$ cat src/rtl/mul_iter_unit_pkg.sv
// Shared types and signedness helpers for the iterative RISC-V M-extension multiplier.
package mul_pkg;

    typedef enum logic [1:0] {
        MUL    = 2'b00,
        MULH   = 2'b01,
        MULHSU = 2'b10,
        MULHU  = 2'b11
    } mul_op_e;

    typedef enum logic [1:0] {
        IDLE,
        BUSY,
        FIX,
        DONE
    } mul_state_e;

    function automatic logic op_rs1_signed(input mul_op_e op);
        return op != MULHU;
    endfunction

    function automatic logic op_rs2_signed(input mul_op_e op);
        return (op == MUL) || (op == MULH);
    endfunction

endpackage

$ cat src/rtl/mul_iter_unit_if.sv
// Issue-side request and writeback-side result handshakes of the multiplier.
interface mul_iter_unit_if #(
    parameter int XLEN  = 32,
    parameter int TAG_W = 5
) ();
    import mul_pkg::*;

    logic             in_valid;
    logic             in_ready;
    mul_op_e          in_op;
    logic [XLEN-1:0]  in_rs1;
    logic [XLEN-1:0]  in_rs2;
    logic [TAG_W-1:0] in_tag;
    logic             out_valid;
    logic             out_ready;
    logic [XLEN-1:0]  out_rd;
    logic [TAG_W-1:0] out_tag;

    modport master (
        output in_valid, in_op, in_rs1, in_rs2, in_tag, out_ready,
        input  in_ready, out_valid, out_rd, out_tag
    );

    modport slave (
        input  in_valid, in_op, in_rs1, in_rs2, in_tag, out_ready,
        output in_ready, out_valid, out_rd, out_tag
    );

endinterface

$ cat src/rtl/mul_iter_unit_step.sv
// One radix-2^K shift-add iteration over a 2*XLEN-bit unsigned accumulator.
module mul_step #(
    parameter int XLEN = 32,
    parameter int K    = 4
) (
    input  logic [2*XLEN-1:0] acc,
    input  logic [2*XLEN-1:0] mcand,
    input  logic [K-1:0]      mplier_slice,
    output logic [2*XLEN-1:0] acc_next
);

    assign acc_next = acc + mcand * {{(2*XLEN-K){1'b0}}, mplier_slice};

endmodule

$ cat src/rtl/mul_iter_unit.sv
// Multi-cycle MUL/MULH/MULHSU/MULHU unit: sign-magnitude conversion, XLEN/K
// shift-add iterations, sign fix-up, then a held result until writeback accepts it.
module mul_iter_unit
    import mul_pkg::*;
#(
    parameter int XLEN  = 32,
    parameter int K     = 4,
    parameter int TAG_W = 5
) (
    input  logic          clk,
    input  logic          rst_n,
    input  logic          flush,
    mul_iter_unit_if.slave mif
);

    localparam int ITERS = XLEN / K;
    localparam int CNT_W = (ITERS > 1) ? $clog2(ITERS) : 1;
    localparam logic [CNT_W-1:0] LAST_ITER = CNT_W'(ITERS - 1);

    if ((XLEN % K) != 0) begin : g_k_check
        $error("mul_iter_unit: XLEN must be a multiple of K");
    end

    mul_state_e        state;
    mul_state_e        state_next;
    logic [CNT_W-1:0]  cnt;
    logic [2*XLEN-1:0] acc;
    logic [2*XLEN-1:0] acc_next;
    logic [2*XLEN-1:0] mcand;
    logic [2*XLEN-1:0] corrected;
    logic [XLEN-1:0]   mplier;
    logic              neg;
    mul_op_e           op_q;
    logic [TAG_W-1:0]  tag_q;
    logic [XLEN-1:0]   out_rd_q;
    logic [TAG_W-1:0]  out_tag_q;

    logic              accept;
    logic              rs1_neg;
    logic              rs2_neg;
    logic [XLEN-1:0]   rs1_mag;
    logic [XLEN-1:0]   rs2_mag;

    assign accept = mif.in_valid && (state == IDLE) && !flush;

    // The most-negative operand negates to itself, which read unsigned is exactly 2^(XLEN-1).
    assign rs1_neg = op_rs1_signed(mif.in_op) && mif.in_rs1[XLEN-1];
    assign rs2_neg = op_rs2_signed(mif.in_op) && mif.in_rs2[XLEN-1];
    assign rs1_mag = rs1_neg ? -mif.in_rs1 : mif.in_rs1;
    assign rs2_mag = rs2_neg ? -mif.in_rs2 : mif.in_rs2;

    assign corrected = neg ? -acc : acc;

    mul_step #(
        .XLEN (XLEN),
        .K    (K)
    ) u_step (
        .acc          (acc),
        .mcand        (mcand),
        .mplier_slice (mplier[K-1:0]),
        .acc_next     (acc_next)
    );

    always_ff @(posedge clk or negedge rst_n) begin
        if (!rst_n) begin
            state <= IDLE;
        end else begin
            state <= state_next;
        end
    end

    always_comb begin
        state_next = state;
        case (state)
            IDLE: if (accept) state_next = BUSY;
            BUSY: if (cnt == LAST_ITER) state_next = FIX;
            FIX:  state_next = DONE;
            DONE: if (mif.out_ready) state_next = IDLE;
            default: state_next = IDLE;
        endcase
        if (flush) begin
            state_next = IDLE;
        end
    end

    always_ff @(posedge clk or negedge rst_n) begin
        if (!rst_n) begin
            cnt       <= '0;
            acc       <= '0;
            mcand     <= '0;
            mplier    <= '0;
            neg       <= 1'b0;
            op_q      <= MUL;
            tag_q     <= '0;
            out_rd_q  <= '0;
            out_tag_q <= '0;
        end else if (accept) begin
            cnt    <= '0;
            acc    <= '0;
            mcand  <= {{XLEN{1'b0}}, rs1_mag};
            mplier <= rs2_mag;
            neg    <= rs1_neg ^ rs2_neg;
            op_q   <= mif.in_op;
            tag_q  <= mif.in_tag;
        end else if (state == BUSY && !flush) begin
            cnt    <= cnt + CNT_W'(1);
            acc    <= acc_next;
            mcand  <= mcand << K;
            mplier <= mplier >> K;
        end else if (state == FIX && !flush) begin
            out_rd_q  <= (op_q == MUL) ? corrected[XLEN-1:0] : corrected[2*XLEN-1:XLEN];
            out_tag_q <= tag_q;
        end
    end

    assign mif.in_ready  = (state == IDLE);
    assign mif.out_valid = (state == DONE);
    assign mif.out_rd    = out_rd_q;
    assign mif.out_tag   = out_tag_q;

endmodule
$ cat src/flat_wrapper.sv
// flat-port wrapper written by rule: the top's interface ports become plain ports
module mul_iter_unit_flat import mul_pkg::*;
#(
    parameter int XLEN  = 32,
    parameter int K     = 4,
    parameter int TAG_W = 5
)
  (clk, rst_n, flush, mif_in_valid, mif_in_op, mif_in_rs1, mif_in_rs2, mif_in_tag, mif_out_ready, mif_in_ready, mif_out_valid, mif_out_rd, mif_out_tag);
  mul_iter_unit_if #(.XLEN(XLEN), .TAG_W(TAG_W)) mif_i ();
  input  logic clk;
  input  logic rst_n;
  input  logic flush;
  input wire logic [$bits(mif_i.in_valid)-1:0] mif_in_valid;
  input wire logic [$bits(mif_i.in_op)-1:0] mif_in_op;
  input wire logic [$bits(mif_i.in_rs1)-1:0] mif_in_rs1;
  input wire logic [$bits(mif_i.in_rs2)-1:0] mif_in_rs2;
  input wire logic [$bits(mif_i.in_tag)-1:0] mif_in_tag;
  input wire logic [$bits(mif_i.out_ready)-1:0] mif_out_ready;
  output wire logic [$bits(mif_i.in_ready)-1:0] mif_in_ready;
  output wire logic [$bits(mif_i.out_valid)-1:0] mif_out_valid;
  output wire logic [$bits(mif_i.out_rd)-1:0] mif_out_rd;
  output wire logic [$bits(mif_i.out_tag)-1:0] mif_out_tag;
  assign mif_i.in_valid = mif_in_valid;
  assign mif_i.in_op = mif_in_op;
  assign mif_i.in_rs1 = mif_in_rs1;
  assign mif_i.in_rs2 = mif_in_rs2;
  assign mif_i.in_tag = mif_in_tag;
  assign mif_i.out_ready = mif_out_ready;
  assign mif_in_ready = mif_i.in_ready;
  assign mif_out_valid = mif_i.out_valid;
  assign mif_out_rd = mif_i.out_rd;
  assign mif_out_tag = mif_i.out_tag;
  mul_iter_unit #(.XLEN(XLEN), .K(K), .TAG_W(TAG_W)) u_core (.clk(clk), .rst_n(rst_n), .flush(flush), .mif(mif_i));
endmodule
$ cat config.mk
export PLATFORM = asap7
export DESIGN_NAME = mul_iter_unit_flat
export DESIGN_NICKNAME = d
export VERILOG_FILES = /design/src/rtl/mul_iter_unit_pkg.sv /design/src/rtl/mul_iter_unit_if.sv /design/src/rtl/mul_iter_unit_step.sv /design/src/rtl/mul_iter_unit.sv /design/src/flat_wrapper.sv
export SDC_FILE = /design/constraint.sdc
export NUM_CORES = 1
export LEC_CHECK = 0
export BUFFER_PORTS_ARGS = -buffer_cell BUFx2_ASAP7_75t_R
export CAP_MARGIN = 30
export CORE_ASPECT_RATIO = 0.75
export CORE_MARGIN = 1.5
export CORE_UTILIZATION = 39
export CORNER = TC
export DETAILED_ROUTE_END_ITERATION = 10
export MAX_ROUTING_LAYER = M5
export PLACE_DENSITY_LB_ADDON = 0.15
export SYNTH_ARGS = -nofsm -noshare
export SYNTH_HDL_FRONTEND = slang
export SYNTH_SLANG_ARGS = --single-unit
export TNS_END_PERCENT = 20
$ cat constraint.sdc
# times in ps, capacitances in fF
create_clock -name clk -period 1006 [get_ports clk]
set_clock_uncertainty 10 [all_clocks]
set_input_delay 0 -clock clk [delete_from_list [all_inputs] [get_ports clk]]
set_output_delay 0 -clock clk [all_outputs]
set_load 1 [all_outputs]
After elaboration in Yosys (flattened, before gate mapping)
Index checks and enable logic that the tools add are counted.
{"block": "op_classes", "eq_ne": 9, "n_addsub": 5, "bitwise": 3, "n_mul": 1, "n_mux": 17, "n_reduce_logical": 14}
{"operator": "$mux 64", "count": 5}
{"operator": "$mux 32", "count": 5}
{"operator": "$add 64x64->64", "count": 1}
{"operator": "$mul 64x4->64", "count": 1}
{"operator": "$neg 32->32", "count": 2}
{"operator": "$neg 64->64", "count": 1}
{"operator": "$mux 2", "count": 4}
{"operator": "$pmux 2 s4", "count": 1}
{"operator": "$logic_and 1x1->1", "count": 6}
{"operator": "$logic_not 2->1", "count": 3}
{"operator": "$mux 3", "count": 2}
{"operator": "$ne 3x2->1 const B", "count": 2}
{"operator": "$reduce_and 3->1", "count": 2}
{"operator": "$eq 2x1->1 const B", "count": 2}
{"operator": "$eq 2x2->1 const B", "count": 2}
{"operator": "$add 3x1->3 const B", "count": 1}
{"operator": "$eq 3x3->1 const B", "count": 1}
{"operator": "$ne 3x3->1 const B", "count": 1}
{"operator": "$ne 2x2->1 const B", "count": 1}
{"operator": "$not 1->1", "count": 2}
{"operator": "$reduce_bool 2->1", "count": 1}
{"operator": "$logic_not 1->1", "count": 1}
{"operator": "$logic_or 1x1->1", "count": 1}
{"operator": "$xor 1x1->1", "count": 1}
{"block": "word_totals", "inputBits": 76, "wordCells": 59, "output_inout_bits": 39, "register_bits": 210}

Logic depth before layout (Yosys ltp)
Gate-level depths: netlist of the first run.
{"block": "logic_depth", "depth_word": 6, "depth_mapped": 21, "ltp_nobuf": 20}

By module
A second synthesis of the first run with hierarchy kept.
{"block": "unflattened", "hier_cells": 2800, "hier_area_um2": 344.817}
{"module": "mul_iter_unit", "cells_per_inst": 1430, "n_inst": 1, "seq_area_each_um2": 79.607, "area_per_inst_um2": 197.515}
{"module": "mul_step", "cells_per_inst": 1370, "n_inst": 1, "seq_area_each_um2": 0.000, "area_per_inst_um2": 147.302}

Least setup slack after synthesis of the first run
No wires, ideal clock.
{"block": "synth_path", "path_kind": "register to register", "startpoint": "register u_core.mplier[2]", "endpoint": "register u_core.acc[62]", "path_slack_ps": 235.0, "required_ps": 975.4, "synth_period_minus_slack_ps": 771.0, "setup_time_ps": 20.6, "path_buffers": 3, "path_stages_with_launch": 20, "t_arrival_ps": 740.4, "cell_sequence": "DFFASRHQNx1 BUFx2 BUFx2 BUFx2 NOR2x1 FAx1 INVx1 FAx1 INVx1 FAx1 XNOR2x2 OR4x1 OR3x1 AO21x1 OA211x2 OA21x2 OA21x2 OA211x2 XOR2x2 AO22x1"}
{"block": "synth_between", "elab_chain_len": 4}
{"item": "start, declared", "line_no": "mul_iter_unit.sv:31", "source": "logic [XLEN-1:0] mplier;"}
{"item": "start signal, assigned", "line_no": "mul_iter_unit.sv:101", "source": "mplier <= rs2_mag;"}
{"item": "start signal, assigned", "line_no": "mul_iter_unit.sv:109", "source": "mplier <= mplier >> K;"}
{"item": "$mul 64x4->64", "line_no": "mul_iter_unit_step.sv:12", "source": "assign acc_next = acc + mcand * {{(2*XLEN-K){1'b0}}, mplier_slice};"}
{"item": "$add 64x64->64", "line_no": "mul_iter_unit_step.sv:12"}
{"item": "$mux 64", "line_no": "mul_iter_unit.sv:105", "source": "end else if (state == BUSY && !flush) begin"}
{"item": "$mux 64", "line_no": "mul_iter_unit.sv:97", "source": "end else if (accept) begin"}
{"item": "end signal, assigned", "line_no": "mul_iter_unit.sv:107", "source": "acc <= acc_next;"}
{"item": "end, declared", "line_no": "mul_iter_unit.sv:27", "source": "logic [2*XLEN-1:0] acc;"}
No other way between the ends. The select of a mux whose other input is x is not followed.
A chain may end at the register's enable or synchronous reset.

Worst setup path after layout of the first run
{"block": "layout_path", "startpoint": "register u_core.mplier[3]", "endpoint": "register u_core.acc[62]"}
The elaborated chain is that of the path after synthesis.

==> flow_summary.html, run 1 <==
<table>
<tr><th>Metric</th><th>Value</th></tr>
<tr><th colspan="2">Power and ir drop</th></tr>
<tr><td>Switching fraction of total power</td><td>47.1%</td></tr>
<tr><td>Cell Int Power</td><td>approximately 0.0017 W</td></tr>
<tr><td>Clock group share of total power</td><td>under 10%</td></tr>
<tr><td>Peak supply drop</td><td>approximately 0.0043 V</td></tr>
<tr><td>Total power draw</td><td>0.00316 W</td></tr>
<tr><td>NetSw</td><td>~0.0015 W</td></tr>
<tr><td>Leakage</td><td>between 200 and 300 nW</td></tr>
<tr><td>Sequential share of power</td><td>between 10 and 15%</td></tr>
<tr><td>Cell area power density</td><td>about 8400 nW/um^2</td></tr>
<tr><td>Combinational power share</td><td>80.8%</td></tr>
<tr><th colspan="2">Job</th></tr>
<tr><td>Number of max-capacitance violations reported</td><td>0</td></tr>
<tr><th colspan="2">Routing</th></tr>
<tr><td>DR iter-0 viols</td><td>approximately 630</td></tr>
<tr><td>Total DRC errors in the routed layout</td><td>0</td></tr>
<tr><td>Routed vias/inst</td><td>7.28</td></tr>
<tr><td>Via total after detailed routing</td><td>24800</td></tr>
<tr><td>First drt pass iteration count</td><td>4</td></tr>
<tr><td>Wire per inst</td><td>about 2.4 um</td></tr>
<tr><td>Number of nets with antenna violations after detailed routing</td><td>0</td></tr>
<tr><td>Total wire length</td><td>~8.3 mm</td></tr>
<tr><th colspan="2">Synthesis</th></tr>
<tr><td>Area leader, netlist</td><td>DFFASRHQNx1</td></tr>
<tr><td>Sequential fraction of the synthesis area</td><td>a little under a quarter</td></tr>
<tr><td>Flop and latch count out of synthesis</td><td>210</td></tr>
<tr><td>Top FF cell, synth</td><td>DFFASRHQNx1</td></tr>
<tr><td>Synthesized instance count</td><td>about 2700</td></tr>
<tr><td>Number of distinct library cells after synthesis</td><td>39</td></tr>
<tr><td>Synth Warn #</td><td>1</td></tr>
<tr><td>Post-synthesis average cell area</td><td>between 0.1 and 0.15 um^2</td></tr>
<tr><td>Syn Std Cell Area</td><td>~330 um^2</td></tr>
<tr><td>Main area contributors after synthesis</td><td>DFFASRHQNx1, FAx1, XNOR2x2</td></tr>
<tr><td>Most frequent cell after synthesis</td><td>INVx1</td></tr>
<tr><td>Synth cell count leaders</td><td>INVx1, NOR2x1, DFFASRHQNx1</td></tr>
<tr><td>Share of the synthesized area in the top cell type</td><td>between 20% and 30%</td></tr>
<tr><td>Proportion of synthesized flip-flops having asynchronous set or reset</td><td>100%</td></tr>
<tr><th colspan="2">Finish</th></tr>
<tr><td>Synthesis-to-layout area growth</td><td>12.9%</td></tr>
<tr><td>Share of cells above drive strength 1</td><td>between 30% and 40%</td></tr>
<tr><td>Antenna diode count</td><td>0</td></tr>
<tr><td>Number of non-filler instances in the completed layout</td><td>3405</td></tr>
<tr><td>Share of the core filled with cells in the final layout</td><td>between 40% and 50%</td></tr>
<tr><td>Number of filler instances in the final layout</td><td>approximately 4400</td></tr>
<tr><td># nets final</td><td>between 3000 and 4000</td></tr>
<tr><th colspan="2">Floorplanning</th></tr>
<tr><td>Width of the die</td><td>between 30 and 40 um</td></tr>
<tr><td>Top-level I/O count</td><td>around 120</td></tr>
<tr><td>Floorplan row count</td><td>just over 90</td></tr>
<tr><td>Area of the die</td><td>around 1000 um^2</td></tr>
<tr><td>Die Span Y</td><td>~28 um</td></tr>
<tr><td>Initial Utilization</td><td>between 30% and 40%</td></tr>
<tr><td>Area of the core</td><td>about 850 um^2</td></tr>
<tr><th colspan="2">Setup path</th></tr>
<tr><td>R2r startpoint</td><td>u_core.mplier[3]$_DFFE_PN0P_</td></tr>
<tr><td>Arrival @ worst endpoint</td><td>roughly 930 ps</td></tr>
<tr><td>Worst R2R End</td><td>u_core.acc[62]$_DFFE_PN0P_</td></tr>
<tr><td>CP Buf/Inv Count</td><td>3</td></tr>
<tr><td>Category of cells accounting for the largest share of critical-path delay</td><td>adder cells</td></tr>
<tr><td>Crit path cell chain</td><td>BUFx10, NOR2x1, FAx1, INVx1, FAx1, INVx1, FAx1, XNOR2x2, OR4x1, OR3x1, AO21x1, OA211x2, OA21x2, OA21x2, OA211x2, XOR2x2, AO22x1</td></tr>
<tr><td>Highest-delay cell along the critical path</td><td>FAx1</td></tr>
<tr><td>Nature of the critical path startpoint</td><td>register</td></tr>
<tr><td>CP max FO</td><td>just under 50</td></tr>
<tr><td>CP Capture Type</td><td>register</td></tr>
<tr><td>CP peak stage delay</td><td>136 ps</td></tr>
<tr><td>Register-to-register setup slack</td><td>131 ps</td></tr>
<tr><td>Most frequent CP cell</td><td>FAx1</td></tr>
<tr><td>Crit path kind</td><td>reg2reg</td></tr>
<tr><td>Endpoint required time on the critical path</td><td>approximately 1100 ps</td></tr>
<tr><td>Worst Reg-to-Reg Cells</td><td>17</td></tr>
<tr><th colspan="2">STA</th></tr>
<tr><td>Number of hold violations in the final report</td><td>0</td></tr>
<tr><td>Share of the clock period used by the worst path after layout</td><td>87.0%</td></tr>
<tr><td>RSZ-0062 raised after global routing</td><td>false</td></tr>
<tr><td>Final setup TNS</td><td>0 ps</td></tr>
<tr><td>Worst slew pin tran</td><td>about 260 ps</td></tr>
<tr><td>Setup Viol. Count Final</td><td>0</td></tr>
<tr><td>Final number of max-transition violations</td><td>0</td></tr>
<tr><td>Final critical path time including I/O delays and setup</td><td>approximately 900 ps</td></tr>
<tr><td>Upper clock frequency limit</td><td>1140 MHz</td></tr>
<tr><td>Max-Slew Margin vs Limit</td><td>19.4%</td></tr>
<tr><th colspan="2">Run status</th></tr>
<tr><td>Result of the run</td><td>complete, no violations</td></tr>
<tr><th colspan="2">GRT</th></tr>
<tr><td>Maximum number of pins on one net before global-route repair</td><td>~120</td></tr>
<tr><td>Global router's overall resource usage</td><td>about an eighth</td></tr>
<tr><td>Gr ovfl total</td><td>0</td></tr>
<tr><td>Wire length of the first global-routing pass</td><td>12.7 mm</td></tr>
<tr><td>Number of global-route vias before repair</td><td>22400</td></tr>
<tr><th colspan="2">Clocking</th></tr>
<tr><td>Number of sinks on the clock net</td><td>between 200 and 250</td></tr>
<tr><td>Clock latency of the later-clocked register in the worst-skew pair</td><td>around 87 ps</td></tr>
<tr><td>Buffers inserted during post-CTS setup optimization</td><td>0</td></tr>
<tr><td>Clock tree buffer depth</td><td>3</td></tr>
<tr><td>Clock slew seen by the registers of the worst setup and hold paths</td><td>approximately 17 ps</td></tr>
<tr><td>H-tree Lvls</td><td>1</td></tr>
<tr><td>Root Buffer Master</td><td>BUFx8</td></tr>
<tr><td>Cts bufs inserted</td><td>15</td></tr>
<tr><td>TritonCTS clock tree</td><td>done</td></tr>
<tr><th colspan="2">Placed design</th></tr>
<tr><td>HPWL after detailed placement</td><td>~6.6 mm</td></tr>
<tr><td>Number of cells after detailed placement</td><td>a little over 3000</td></tr>
<tr><td>Number of port buffers</td><td>about 110</td></tr>
<tr><td>RD Place Congestion</td><td>between 0.6 and 0.7</td></tr>
<tr><th colspan="2">Hold path</th></tr>
<tr><td>Min-delay src</td><td>mif_in_rs2[19]</td></tr>
<tr><td>Hold/Removal Path Class</td><td>in2reg</td></tr>
<tr><td>End point of the worst hold path</td><td>u_core.mplier[19]$_DFFE_PN0P_</td></tr>
<tr><td>Hold Path Stages</td><td>6</td></tr>
</table>
==> area by class of cell <==
type | count | area, um^2 | share of cell area (%)
Tie cell | 210 | 9.19 | 2.44
Clock buffer | 21 | 5.41 | 1.44
Timing Repair Buffer | 441 | 33.3 | 8.84
Clock inverter | 3 | 0.277 | 0.0737
Inverter | 403 | 17.6 | 4.69
Multi-Input combinational cell | 1884 | 224 | 59.5
Tap cell | 233 | 6.79 | 1.81
Sequential cell | 210 | 79.6 | 21.2
==> how the worst max path moves through the flow <==
stage,to,start,cells after the start
3_5_place_dp,u_core.acc[62]$_DFFE_PN0P_,u_core.mplier[3]$_DFFE_PN0P_,17
3_3_place_gp,u_core.acc[62]$_DFFE_PN0P_,u_core.mplier[3]$_DFFE_PN0P_,17
4_1_cts,u_core.acc[62]$_DFFE_PN0P_,u_core.mplier[3]$_DFFE_PN0P_,17
6_report,u_core.acc[62]$_DFFE_PN0P_,u_core.mplier[3]$_DFFE_PN0P_,17
5_1_grt,u_core.acc[62]$_DFFE_PN0P_,u_core.mplier[3]$_DFFE_PN0P_,17
2_1_floorplan,u_core.acc[62]$_DFFE_PN0P_,u_core.mplier[2]$_DFFE_PN0P_,19
==> registers in the layout, summed over array words and instances, names as in the netlist <==
register	flops
u_core.neg	1
u_core.cnt	3
u_core.mif.out_tag	5
u_core.mcand	64
u_core.mplier	32
u_core.state	2
u_core.acc	64
u_core.op_q	2
u_core.tag_q	5
u_core.mif.out_rd	32
==> power groups by stage <==
stage	logic, W	registers, W	clock network [W]
after global placement	0.00249	0.000404	0
after CTS	0.00254	0.000400	0.000208
after detailed placement	0.00250	0.000405	0
final	0.00255	0.000400	0.000206
after global routing	0.00266	0.000407	0.000217
after floorplan	0.00228	0.000360	0
==> what timing repair did <==
item,in CTS,in global routing
hold buffers,307,0
endpoints found under the hold margin,159,0
setup endpoints to repair,0,0
==> worst min-delay path: stages <==
cell and delay (ps):
BUFx2 15, BUFx2 19, BUFx2 19, XNOR2x2 26, BUFx2 19, AO21x1 19
==> cell usage in the layout (no fill, tap or decap), types with 89 or more instances in the layout <==
master / netlist / routed
AND2x2: 96 / 96
AO21x1: 155 / 155
BUFx2: 162 / 420
DFFASRHQNx1: 210 / 210
FAx1: 182 / 182
INVx1: 403 / 403
NAND2x1: 158 / 158
NOR2x1: 264 / 264
OA211x2: 91 / 91
OA21x2: 150 / 150
OR2x2: 89 / 89
TIEHIx1: 1 / 210
XNOR2x2: 147 / 147
XOR2x2: 103 / 103
==> metal layers <==
layer / wire length [um] / track usage (%) / vias to the layer above
M7: 0 / - / -
M2: 3850 / 27.0 / 14300
M1: - / - / 9044
M6: 0 / - / 0
M3: 3470 / 16.2 / 1372
M4: 893 / 2.71 / 66
M5: 86 / 0.688 / 0
==> kinds of logic after synthesis <==
group | share of synthesized area [%]
buf+inv | 8.84
simple gates | 21.6
xor+xnor | 12.1
fa+ha+maj | 13.8
flops | 23.9
compound gates | 19.7
other cells | 0.0131
==> through the flow <==
stage / hold slack [ps] / instance area [um^2] / worst slack [ps]
global placement: 7.92 / 348 / 151
global route: 5.13 / 376 / 106
floorplan: -31.2 / 342 / 235
finish: 7.00 / 376 / 131
CTS: 0.293 / 376 / 134
detailed placement: 7.16 / 348 / 141
No activity file was read; power rests on OpenSTA's default activity.
==> run 2, diff against run 1 <==
CORE_MARGIN = unset   (was 1.5)
CTS_CLUSTER_DIAMETER = 10   (was unset)
==> run 2 against run 1 <==
Net effect:
- the flow now finishes with violations (slew limit)
- maximum frequency rose by 0.45%
- power rose by 1.5%
- clock power rose by 23%
- critical path depth did not move
- core utilization rose by 0.54 points
- setup slack improved by 4.0 ps
- die area fell by 6.2%
- via count rose by 0.31%
- register-to-register slack improved by 4 ps
- sequential share of layout area fell by 0.25 points
- global-route usage rose by 1.0 points
- largest cell class unchanged
==> flow_summary.html, run 2 (synthesis results as in run 1) <==
<table>
<tr><th>Metric</th><th>Value</th></tr>
<tr><th colspan="2">Run status</th></tr>
<tr><td>Result of the run</td><td>finished, violations left</td></tr>
<tr><td>Failing checks</td><td>slew limit</td></tr>
<tr><th colspan="2">Setup path</th></tr>
<tr><td>Nature of the critical path startpoint</td><td>register</td></tr>
<tr><td>Most frequent CP cell</td><td>FAx1</td></tr>
<tr><td>Crit path kind</td><td>reg2reg</td></tr>
<tr><td>CP peak stage delay</td><td>144 ps (+8 ps)</td></tr>
<tr><td>CP Buf/Inv Count</td><td>3 (unchanged)</td></tr>
<tr><td>Register-to-register setup slack</td><td>135 ps (+4 ps)</td></tr>
<tr><td>Highest-delay cell along the critical path</td><td>DFFASRHQNx1</td></tr>
<tr><td>Arrival @ worst endpoint</td><td>926 ps (about the same)</td></tr>
<tr><td>Endpoint required time on the critical path</td><td>1061 ps (+4 ps)</td></tr>
<tr><td>Launching element of the worst setup path</td><td>u_core.mplier[1]$_DFFE_PN0P_</td></tr>
<tr><td>Worst R2R End</td><td>u_core.acc[62]$_DFFE_PN0P_</td></tr>
<tr><td>Category of cells accounting for the largest share of critical-path delay</td><td>adder cells</td></tr>
<tr><td>CP max FO</td><td>26 (-47%)</td></tr>
<tr><td>R2r startpoint</td><td>u_core.mplier[1]$_DFFE_PN0P_</td></tr>
<tr><td>Logic depth of the worst path, buffers included</td><td>17 (unchanged)</td></tr>
<tr><td>Crit path cell chain</td><td>BUFx6f, NOR2x1, FAx1, INVx1, FAx1, INVx1, FAx1, XNOR2x2, OR4x1, OR3x1, AO21x1, OA211x2, OA21x2, OA21x2, OA211x2, XOR2x2, AO22x1</td></tr>
<tr><td>Capturing instance or port of the critical path</td><td>u_core.acc[62]$_DFFE_PN0P_</td></tr>
<tr><td>CP Capture Type</td><td>register</td></tr>
<tr><td>Worst Reg-to-Reg Cells</td><td>17 (unchanged)</td></tr>
<tr><th colspan="2">Finish</th></tr>
<tr><td>Leading cell types in the layout, fill and taps excluded</td><td>BUFx2, INVx1, NOR2x1</td></tr>
<tr><td>Registers with the most flip-flops</td><td>u_core.acc (64), u_core.mcand (64)</td></tr>
<tr><td>Antenna diode count</td><td>0 (unchanged)</td></tr>
<tr><td>Finished layout cell area</td><td>381 um^2 (+1.2%)</td></tr>
<tr><td># nets final</td><td>3444 (+0.61%)</td></tr>
<tr><td>Synthesis-to-layout area growth</td><td>14.3%</td></tr>
<tr><td>Share of cells above drive strength 1</td><td>39.4% (+0.50 points)</td></tr>
<tr><td>Most common cell after layout, fill and taps aside</td><td>BUFx2</td></tr>
<tr><td>Share of the core filled with cells in the final layout</td><td>45.0% (+0.54 points)</td></tr>
<tr><th colspan="2">Routing</th></tr>
<tr><td>Wire per inst</td><td>2.43 um (-0.41%)</td></tr>
<tr><td>DR iter-0 viols</td><td>653 (+4.1%)</td></tr>
<tr><td>Routed vias/inst</td><td>7.25 (-0.45%)</td></tr>
<tr><td>M4 layer wire length in the routed design</td><td>833 um (-6.7%)</td></tr>
<tr><td>Via total after detailed routing</td><td>24900 (+0.31%)</td></tr>
<tr><td>Total wire length</td><td>8.33 mm (+0.35%)</td></tr>
<tr><td>First drt pass iteration count</td><td>4 (unchanged)</td></tr>
<tr><td>Number of nets with antenna violations after detailed routing</td><td>0 (unchanged)</td></tr>
<tr><td>DR WL M3</td><td>3.47 mm (about the same)</td></tr>
<tr><td>M2 wire length</td><td>3.90 mm (+1.4%)</td></tr>
<tr><td>Total DRC errors in the routed layout</td><td>0 (unchanged)</td></tr>
<tr><th colspan="2">Floorplanning</th></tr>
<tr><td>Width of the die</td><td>35.7 um (-2.7%)</td></tr>
<tr><td>Initial Utilization</td><td>39.4% (unchanged)</td></tr>
<tr><td>Floorplan row count</td><td>93 (unchanged)</td></tr>
<tr><td>Area of the core</td><td>846 um^2 (unchanged)</td></tr>
<tr><td>Area of the die</td><td>976 um^2 (-6.2%)</td></tr>
<tr><td>Top-level I/O count</td><td>115 (unchanged)</td></tr>
<tr><td>Die Span Y</td><td>27.3 um (-3.5%)</td></tr>
<tr><th colspan="2">STA</th></tr>
<tr><td>Max-Slew Margin vs Limit</td><td>-2.70% (-22 points)</td></tr>
<tr><td>Upper clock frequency limit</td><td>1150 MHz (+0.45%)</td></tr>
<tr><td>RSZ-0062 raised after global routing</td><td>false</td></tr>
<tr><td>Share of the clock period used by the worst path after layout</td><td>86.6% (-0.39 points)</td></tr>
<tr><td>Final number of max-transition violations</td><td>9 (+9)</td></tr>
<tr><td>Final setup TNS</td><td>0 ps (unchanged)</td></tr>
<tr><td>Number of hold violations in the final report</td><td>0 (unchanged)</td></tr>
<tr><td>Final critical path time including I/O delays and setup</td><td>871 ps (-3.95 ps)</td></tr>
<tr><td>Setup Viol. Count Final</td><td>0 (unchanged)</td></tr>
<tr><td>Worst slew pin tran</td><td>329 ps (+70.6 ps)</td></tr>
<tr><th colspan="2">Clocking</th></tr>
<tr><td>Cts bufs inserted</td><td>19 (+4)</td></tr>
<tr><td>Clock latency of the later-clocked register in the worst-skew pair</td><td>93 ps (+6 ps)</td></tr>
<tr><td>Clock tree buffer depth</td><td>3 (unchanged)</td></tr>
<tr><td>TritonCTS clock tree</td><td>done</td></tr>
<tr><td>H-tree Lvls</td><td>1 (unchanged)</td></tr>
<tr><td>Root Buffer Master</td><td>BUFx8</td></tr>
<tr><td>Clock slew seen by the registers of the worst setup and hold paths</td><td>16 ps (about the same)</td></tr>
<tr><td>Number of sinks on the clock net</td><td>210 (unchanged)</td></tr>
<tr><th colspan="2">Placed design</th></tr>
<tr><td>RD Place Congestion</td><td>0.664 (+1.5%)</td></tr>
<tr><td>Number of port buffers</td><td>114 (unchanged)</td></tr>
<tr><td>HPWL after detailed placement</td><td>6.55 mm (-0.37%)</td></tr>
<tr><td>Post-detailed-placement cell area</td><td>349 um^2 (+0.19%)</td></tr>
<tr><th colspan="2">Job</th></tr>
<tr><td>Number of max-capacitance violations reported</td><td>0 (unchanged)</td></tr>
<tr><th colspan="2">GRT</th></tr>
<tr><td>Wire length of the first global-routing pass</td><td>12.7 mm (+0.24%)</td></tr>
<tr><td>Global router's overall resource usage</td><td>13.4% (+1.0 points)</td></tr>
<tr><td>Number of global-route vias before repair</td><td>22500 (+0.34%)</td></tr>
<tr><td>Gr ovfl total</td><td>0 (unchanged)</td></tr>
<tr><td>Maximum number of pins on one net before global-route repair</td><td>116 (unchanged)</td></tr>
<tr><th colspan="2">Power and ir drop</th></tr>
<tr><td>Cell area power density</td><td>8430 nW/um^2 (+0.31%)</td></tr>
<tr><td>Peak supply drop</td><td>0.00378 V (-11%)</td></tr>
<tr><td>Leakage</td><td>282 nW (+1.6%)</td></tr>
<tr><th colspan="2">Hold path</th></tr>
<tr><td>Hold/Removal Path Class</td><td>in2reg</td></tr>
</table>
## run 2: cell count changes in the layout (fill, tap and decap cells not counted), moves of 2 or more
cell	change
CKINVDCx8	+2
BUFx16f	+4
BUFx3	+5
BUFx2	+13
CKINVDCx14	+2
BUFx10	-4
## run 2: worst min-delay path by stage
stage | slack (ps) | end | startpoint | cells past startpoint
after floorplan | -31 | u_core.acc[0]$_DFFE_PN0P_ | rst_n | 0
after global placement | 10 | u_core.mif.out_rd[5]$_DFFE_PN0P_ | rst_n | 1
after detailed placement | 10 | u_core.mif.out_rd[5]$_DFFE_PN0P_ | rst_n | 1
after CTS | 0.09 | u_core.mcand[8]$_DFFE_PN0P_ | mif_in_rs1[8] | 7
after global routing | 2 | u_core.tag_q[2]$_DFFE_PN0P_ | mif_in_tag[2] | 7
final | 5 | u_core.tag_q[2]$_DFFE_PN0P_ | mif_in_tag[2] | 7
## run 2: through the flow
stage / hold slack, ps / instances / power (W) / setup slack (ps)
detailed placement: 9.89 / 3079 / 0.00291 / 146
finish: 5.36 / 3431 / 0.00321 / 135
CTS: 0.0906 / 3431 / 0.00320 / 134
global route: 2.38 / 3431 / 0.00334 / 103
global placement: 10.4 / 3078 / 0.00290 / 155
floorplan: -31.2 / 2869 / 0.00264 / 235
## run 2: area by class of cell
| type | instances | area (um^2) |
|---|---|---|
| clock buffers | 23 | 6.15 |
| clock inverters | 10 | 2.57 |
| fillers | 4358 | 465 |
| inverters | 403 | 17.6 |
| multi-input cells | 1884 | 224 |
| flip-flops and latches | 210 | 79.6 |
| well taps | 233 | 6.79 |
| tie cells | 210 | 9.19 |
| repair buffers | 458 | 34.8 |
## run 2: timing repair
item | in CTS | in global routing
setup buffers | 0 | 0
hold endpoints to repair | 173 | 0
hold buffers | 319 | 0
## run 2: power breakdown
part / total, W / internal [W] / switching, W
Combinational: 0.00255 / 0.00126 / 0.00129
Clock: 0.000254 / 0.000137 / 0.000117
Sequential: 0.000406 / 0.000301 / 0.000105
Total: 0.00321 / 0.00170 / 0.00151
## run 2: tightest hold or removal path, stage by stage
cell,delay [ps]
BUFx2,15
BUFx2,17
BUFx2,17
BUFx2,17
BUFx2,17
AO21x1,19
BUFx2,17
## run 2: per-layer routing
metal / up-vias / global-route usage [%] / part of all wire (%)
M2: 14400 / 29.7 / 47
M3: 1331 / 17.5 / 42
M5: 0 / 1.05 / 1.5
M6: 0 / - / 0
M7: - / - / 0
M4: 94 / 2.37 / 10
M1: 9093 / - / -
==> run 3, diff against run 2 <==
SYNTH_HIERARCHICAL = 1   (was unset)
SYNTH_MINIMUM_KEEP_SIZE = 0   (was unset)
==> run 3 against run 2 <==
Net effect:
- the flow now finishes without violations
- setup slack better by 0.25 ps
- non-clock buffer count is 2 lower
- maximum frequency hardly changed
- critical path depth is 1 lower
- flip-flop and latch count stayed put
- worst hold slack worse by 0.39 ps
- largest power group unchanged
- highest routed layer unchanged
==> flow_summary.html, run 3 <==
<table>
<tr><th>Metric</th><th>Value</th></tr>
<tr><th colspan="2">Clocking</th></tr>
<tr><td>Buffers inserted during post-CTS setup optimization</td><td>0 (unchanged)</td></tr>
<tr><td>Clock slew seen by the registers of the worst setup and hold paths</td><td>21 ps (+5 ps)</td></tr>
<tr><td>TritonCTS clock tree</td><td>done</td></tr>
<tr><td>Cts bufs inserted</td><td>17 (-2)</td></tr>
<tr><td>H-tree Lvls</td><td>1 (unchanged)</td></tr>
<tr><td>Clock latency of the later-clocked register in the worst-skew pair</td><td>94 ps (about the same)</td></tr>
<tr><td>Number of sinks on the clock net</td><td>210 (unchanged)</td></tr>
<tr><td>Root Buffer Master</td><td>BUFx8</td></tr>
<tr><td>Clock tree buffer depth</td><td>3 (unchanged)</td></tr>
<tr><th colspan="2">Synthesis</th></tr>
<tr><td>Flop and latch count out of synthesis</td><td>210 (unchanged)</td></tr>
<tr><td>Synthesized instance count</td><td>2800 (+5.3%)</td></tr>
<tr><td>Most frequent cell after synthesis</td><td>INVx1</td></tr>
<tr><td>Sequential fraction of the synthesis area</td><td>23.1% (-0.82 points)</td></tr>
<tr><td>Top FF cell, synth</td><td>DFFASRHQNx1</td></tr>
<tr><td>Main area contributors after synthesis</td><td>DFFASRHQNx1, FAx1, AND2x2</td></tr>
<tr><td>Number of distinct library cells after synthesis</td><td>48 (+23%)</td></tr>
<tr><td>Post-synthesis average cell area</td><td>0.123 um^2 (-1.6%)</td></tr>
<tr><td>Share of the synthesized area in the top cell type</td><td>23.1% (-0.82 points)</td></tr>
<tr><td>Synth cell count leaders</td><td>INVx1, AND2x2, NAND2x1</td></tr>
<tr><td>Synth Warn #</td><td>34 (+33)</td></tr>
<tr><td>Proportion of synthesized flip-flops having asynchronous set or reset</td><td>100% (unchanged)</td></tr>
<tr><td>Area leader, netlist</td><td>DFFASRHQNx1</td></tr>
<tr><td>Syn Std Cell Area</td><td>345 um^2 (+3.5%)</td></tr>
<tr><th colspan="2">Routing</th></tr>
<tr><td>Number of nets with antenna violations after detailed routing</td><td>0 (unchanged)</td></tr>
<tr><td>DR WL M3</td><td>4.48 mm (+29%)</td></tr>
<tr><td>Wire per inst</td><td>2.59 um (+6.8%)</td></tr>
<tr><td>First drt pass iteration count</td><td>4 (unchanged)</td></tr>
<tr><td>Total wire length</td><td>9.33 mm (+12%)</td></tr>
<tr><td>Total DRC errors in the routed layout</td><td>0 (unchanged)</td></tr>
<tr><td>M4 layer wire length in the routed design</td><td>747 um (-10%)</td></tr>
<tr><td>Via total after detailed routing</td><td>27100 (+8.9%)</td></tr>
<tr><td>DR iter-0 viols</td><td>564 (-14%)</td></tr>
<tr><td>M2 wire length</td><td>3.97 mm (+1.7%)</td></tr>
<tr><td>Routed vias/inst</td><td>7.52 (+3.8%)</td></tr>
<tr><th colspan="2">STA</th></tr>
<tr><td>Final critical path time including I/O delays and setup</td><td>871 ps (-0.252 ps)</td></tr>
<tr><td>Max-Slew Margin vs Limit</td><td>15.1% (+18 points)</td></tr>
<tr><td>Worst slew pin tran</td><td>272 ps (-56.9 ps)</td></tr>
<tr><td>Upper clock frequency limit</td><td>1150 MHz (about the same)</td></tr>
<tr><td>Number of hold violations in the final report</td><td>0 (unchanged)</td></tr>
<tr><td>Final number of max-transition violations</td><td>0 (-9)</td></tr>
<tr><td>Final setup TNS</td><td>0 ps (unchanged)</td></tr>
<tr><td>RSZ-0062 raised after global routing</td><td>false</td></tr>
<tr><td>Setup Viol. Count Final</td><td>0 (unchanged)</td></tr>
<tr><td>Tightest hold margin</td><td>4.97 ps (-0.392 ps)</td></tr>
<tr><td>Share of the clock period used by the worst path after layout</td><td>86.6% (about the same)</td></tr>
<tr><th colspan="2">Floorplanning</th></tr>
<tr><td>Area of the die</td><td>1010 um^2 (+3.3%)</td></tr>
<tr><td>Floorplan row count</td><td>95 (+2.2%)</td></tr>
<tr><td>Die Span Y</td><td>27.8 um (+1.6%)</td></tr>
<tr><td>Top-level I/O count</td><td>115 (unchanged)</td></tr>
<tr><td>Width of the die</td><td>36.3 um (+1.7%)</td></tr>
<tr><td>Initial Utilization</td><td>39.2% (-0.15 points)</td></tr>
<tr><td>Area of the core</td><td>880 um^2 (+4.0%)</td></tr>
<tr><th colspan="2">Run status</th></tr>
<tr><td>Result of the run</td><td>complete, no violations</td></tr>
<tr><th colspan="2">Finish</th></tr>
<tr><td>Leading cell types in the layout, fill and taps excluded</td><td>INVx1, BUFx2, AND2x2</td></tr>
<tr><td>Registers with the most flip-flops</td><td>u_core/acc (64), u_core/mcand (64)</td></tr>
<tr><td>Most common cell after layout, fill and taps aside</td><td>INVx1</td></tr>
<tr><td># nets final</td><td>3610 (+4.8%)</td></tr>
<tr><td>Share of cells above drive strength 1</td><td>42.6% (+3.2 points)</td></tr>
<tr><td>Number of non-filler instances in the completed layout</td><td>3602 (+5.0%)</td></tr>
<tr><td>Antenna diode count</td><td>0 (unchanged)</td></tr>
<tr><td>Synthesis-to-layout area growth</td><td>13.9%</td></tr>
<tr><th colspan="2">Setup path</th></tr>
<tr><td>Crit path kind</td><td>reg2reg</td></tr>
<tr><td>Worst R2R End</td><td>u_core/acc[63]$_DFFE_PN0P_</td></tr>
<tr><td>R2r startpoint</td><td>u_core/mplier[3]$_DFFE_PN0P_</td></tr>
<tr><td>Capturing instance or port of the critical path</td><td>u_core/acc[63]$_DFFE_PN0P_</td></tr>
<tr><td>Nature of the critical path startpoint</td><td>register</td></tr>
<tr><td>Register-to-register setup slack</td><td>135 ps (about the same)</td></tr>
<tr><td>Worst Reg-to-Reg Cells</td><td>16 (-1)</td></tr>
<tr><td>CP max FO</td><td>62 (+140%)</td></tr>
<tr><td>CP Capture Type</td><td>register</td></tr>
<tr><td>Arrival @ worst endpoint</td><td>943 ps (+17 ps)</td></tr>
<tr><td>Endpoint required time on the critical path</td><td>1078 ps (+17 ps)</td></tr>
<tr><td>Launching element of the worst setup path</td><td>u_core/mplier[3]$_DFFE_PN0P_</td></tr>
<tr><th colspan="2">GRT</th></tr>
<tr><td>Number of global-route vias before repair</td><td>24600 (+9.8%)</td></tr>
<tr><td>Wire length of the first global-routing pass</td><td>14.1 mm (+11%)</td></tr>
<tr><td>Gr ovfl total</td><td>0 (unchanged)</td></tr>
<tr><td>Maximum number of pins on one net before global-route repair</td><td>127 (+9.5%)</td></tr>
<tr><td>Global router's overall resource usage</td><td>14.4% (+1.0 points)</td></tr>
<tr><th colspan="2">Power and ir drop</th></tr>
<tr><td>Leakage</td><td>296 nW (+5.0%)</td></tr>
<tr><td>Peak supply drop</td><td>0.00555 V (+47%)</td></tr>
<tr><td>Cell area power density</td><td>8150 nW/um^2 (-3.3%)</td></tr>
<tr><th colspan="2">Hold path</th></tr>
<tr><td>Hold Path Stages</td><td>8 (+1)</td></tr>
<tr><td>Hold/Removal Path Class</td><td>in2reg</td></tr>
<tr><th colspan="2">Job</th></tr>
<tr><td>Number of max-capacitance violations reported</td><td>0 (unchanged)</td></tr>
<tr><th colspan="2">Placed design</th></tr>
<tr><td>Number of port buffers</td><td>114 (unchanged)</td></tr>
<tr><td>HPWL after detailed placement</td><td>7.20 mm (+10%)</td></tr>
<tr><td>RD Place Congestion</td><td>0.730 (+10%)</td></tr>
<tr><td>Number of cells after detailed placement</td><td>3247 (+5.5%)</td></tr>
</table>
## run 3: cell count changes after synthesis, moves of 29 or more
cell	previous run	this run
NOR2x1	264	37
AND2x2	96	313
NAND2x1	158	239
OA21x2	150	92
INVx1	403	456
XNOR2x2	147	96
BUFx2	162	121
AND3x1	53	90
OAI22x1	39	3
OA211x2	91	124
XOR2x2	103	132
## run 3: layout make-up
class                           instances  area (um^2)
Clock inverter                         11         2.10
Sequential cell                       210         79.6
Multi-Input combinational cell       2002          235
Fill cell                            4532          487
Tap cell                              238         6.94
Timing Repair Buffer                  456         34.3
Clock buffer                           19         5.39
Inverter                              456         20.0
Tie cell                              210         9.19
## run 3: metrics by stage
stage               utilization [%]  worst slack, ps  power, W  cell area, um^2
floorplan                         -              251   0.00259              354
global placement               41.1              153   0.00290              361
detailed placement             41.1              157   0.00291              361
CTS                            44.6              149   0.00319              392
global route                   44.7             92.4   0.00333              393
finish                         44.7              135   0.00320              393
## run 3: metal layers
metal | GRT usage (%) | share of wire (%) | up-vias
M3 | 22.0 | 48 | 1410
M1 | - | - | 9717
M5 | 1.14 | 1.4 | 0
M7 | - | 0 | -
M2 | 28.4 | 43 | 15800
M6 | - | 0 | 0
M4 | 2.33 | 8.0 | 122
## run 3: worst min-delay path by stage
stage	end	start	slack, ps
after global routing	u_core/mcand[15]$_DFFE_PN0P_	mif_in_rs1[15]	0.2
after CTS	u_core/mplier[7]$_DFFE_PN0P_	mif_in_rs2[7]	0.3
final	u_core/mplier[30]$_DFFE_PN0P_	mif_in_rs2[30]	5
after floorplan	u_core/acc[0]$_DFFE_PN0P_	rst_n	-31
after detailed placement	u_core/mif.out_rd[28]$_DFFE_PN0P_	rst_n	3
after global placement	u_core/mif.out_rd[28]$_DFFE_PN0P_	rst_n	4
## run 3: cell families (layout without fill, tap and decap cells)
group / Yosys count / count (layout) / synth area share [%]
AND/OR/NAND/NOR: 935 / 935 / 24.7
buffers and inverters: 587 / 942 / 8.66
AO/OA/AOI/OAI: 577 / 577 / 19.1
adder cells (fa/ha/maj): 255 / 255 / 13.5
XOR/XNOR: 235 / 235 / 11.0
flip-flops: 210 / 210 / 23.1
other: 1 / 210 / 0.0127
## run 3: critical path, stage by stage (launching register included)
cell and delay [ps]:
DFFASRHQNx1 59, INVx2 63, NAND2x1 60, FAx1 83, FAx1 58, INVx1 20, FAx1 111, AOI211x1 53
OA211x2 48, OA21x2 30, OR3x1 29, AO211x2 24, AO221x1 41, AO21x2 40, AO221x1 37, XNOR2x1 22
OA211x2 31
## run 3: repair_timing
action	4_1_cts	5_1_grt
setup endpoints to repair	0	0
hold buffers	324	0
hold endpoints to repair	190	0
## run 3: report_power, final
group	switching (W)	total [W]	leakage, nW	internal (W)
Combinational	0.00133	0.00256	250	0.00123
Clock	0.000117	0.000240	10.6	0.000123
Sequential	0.000105	0.000400	35.7	0.000295
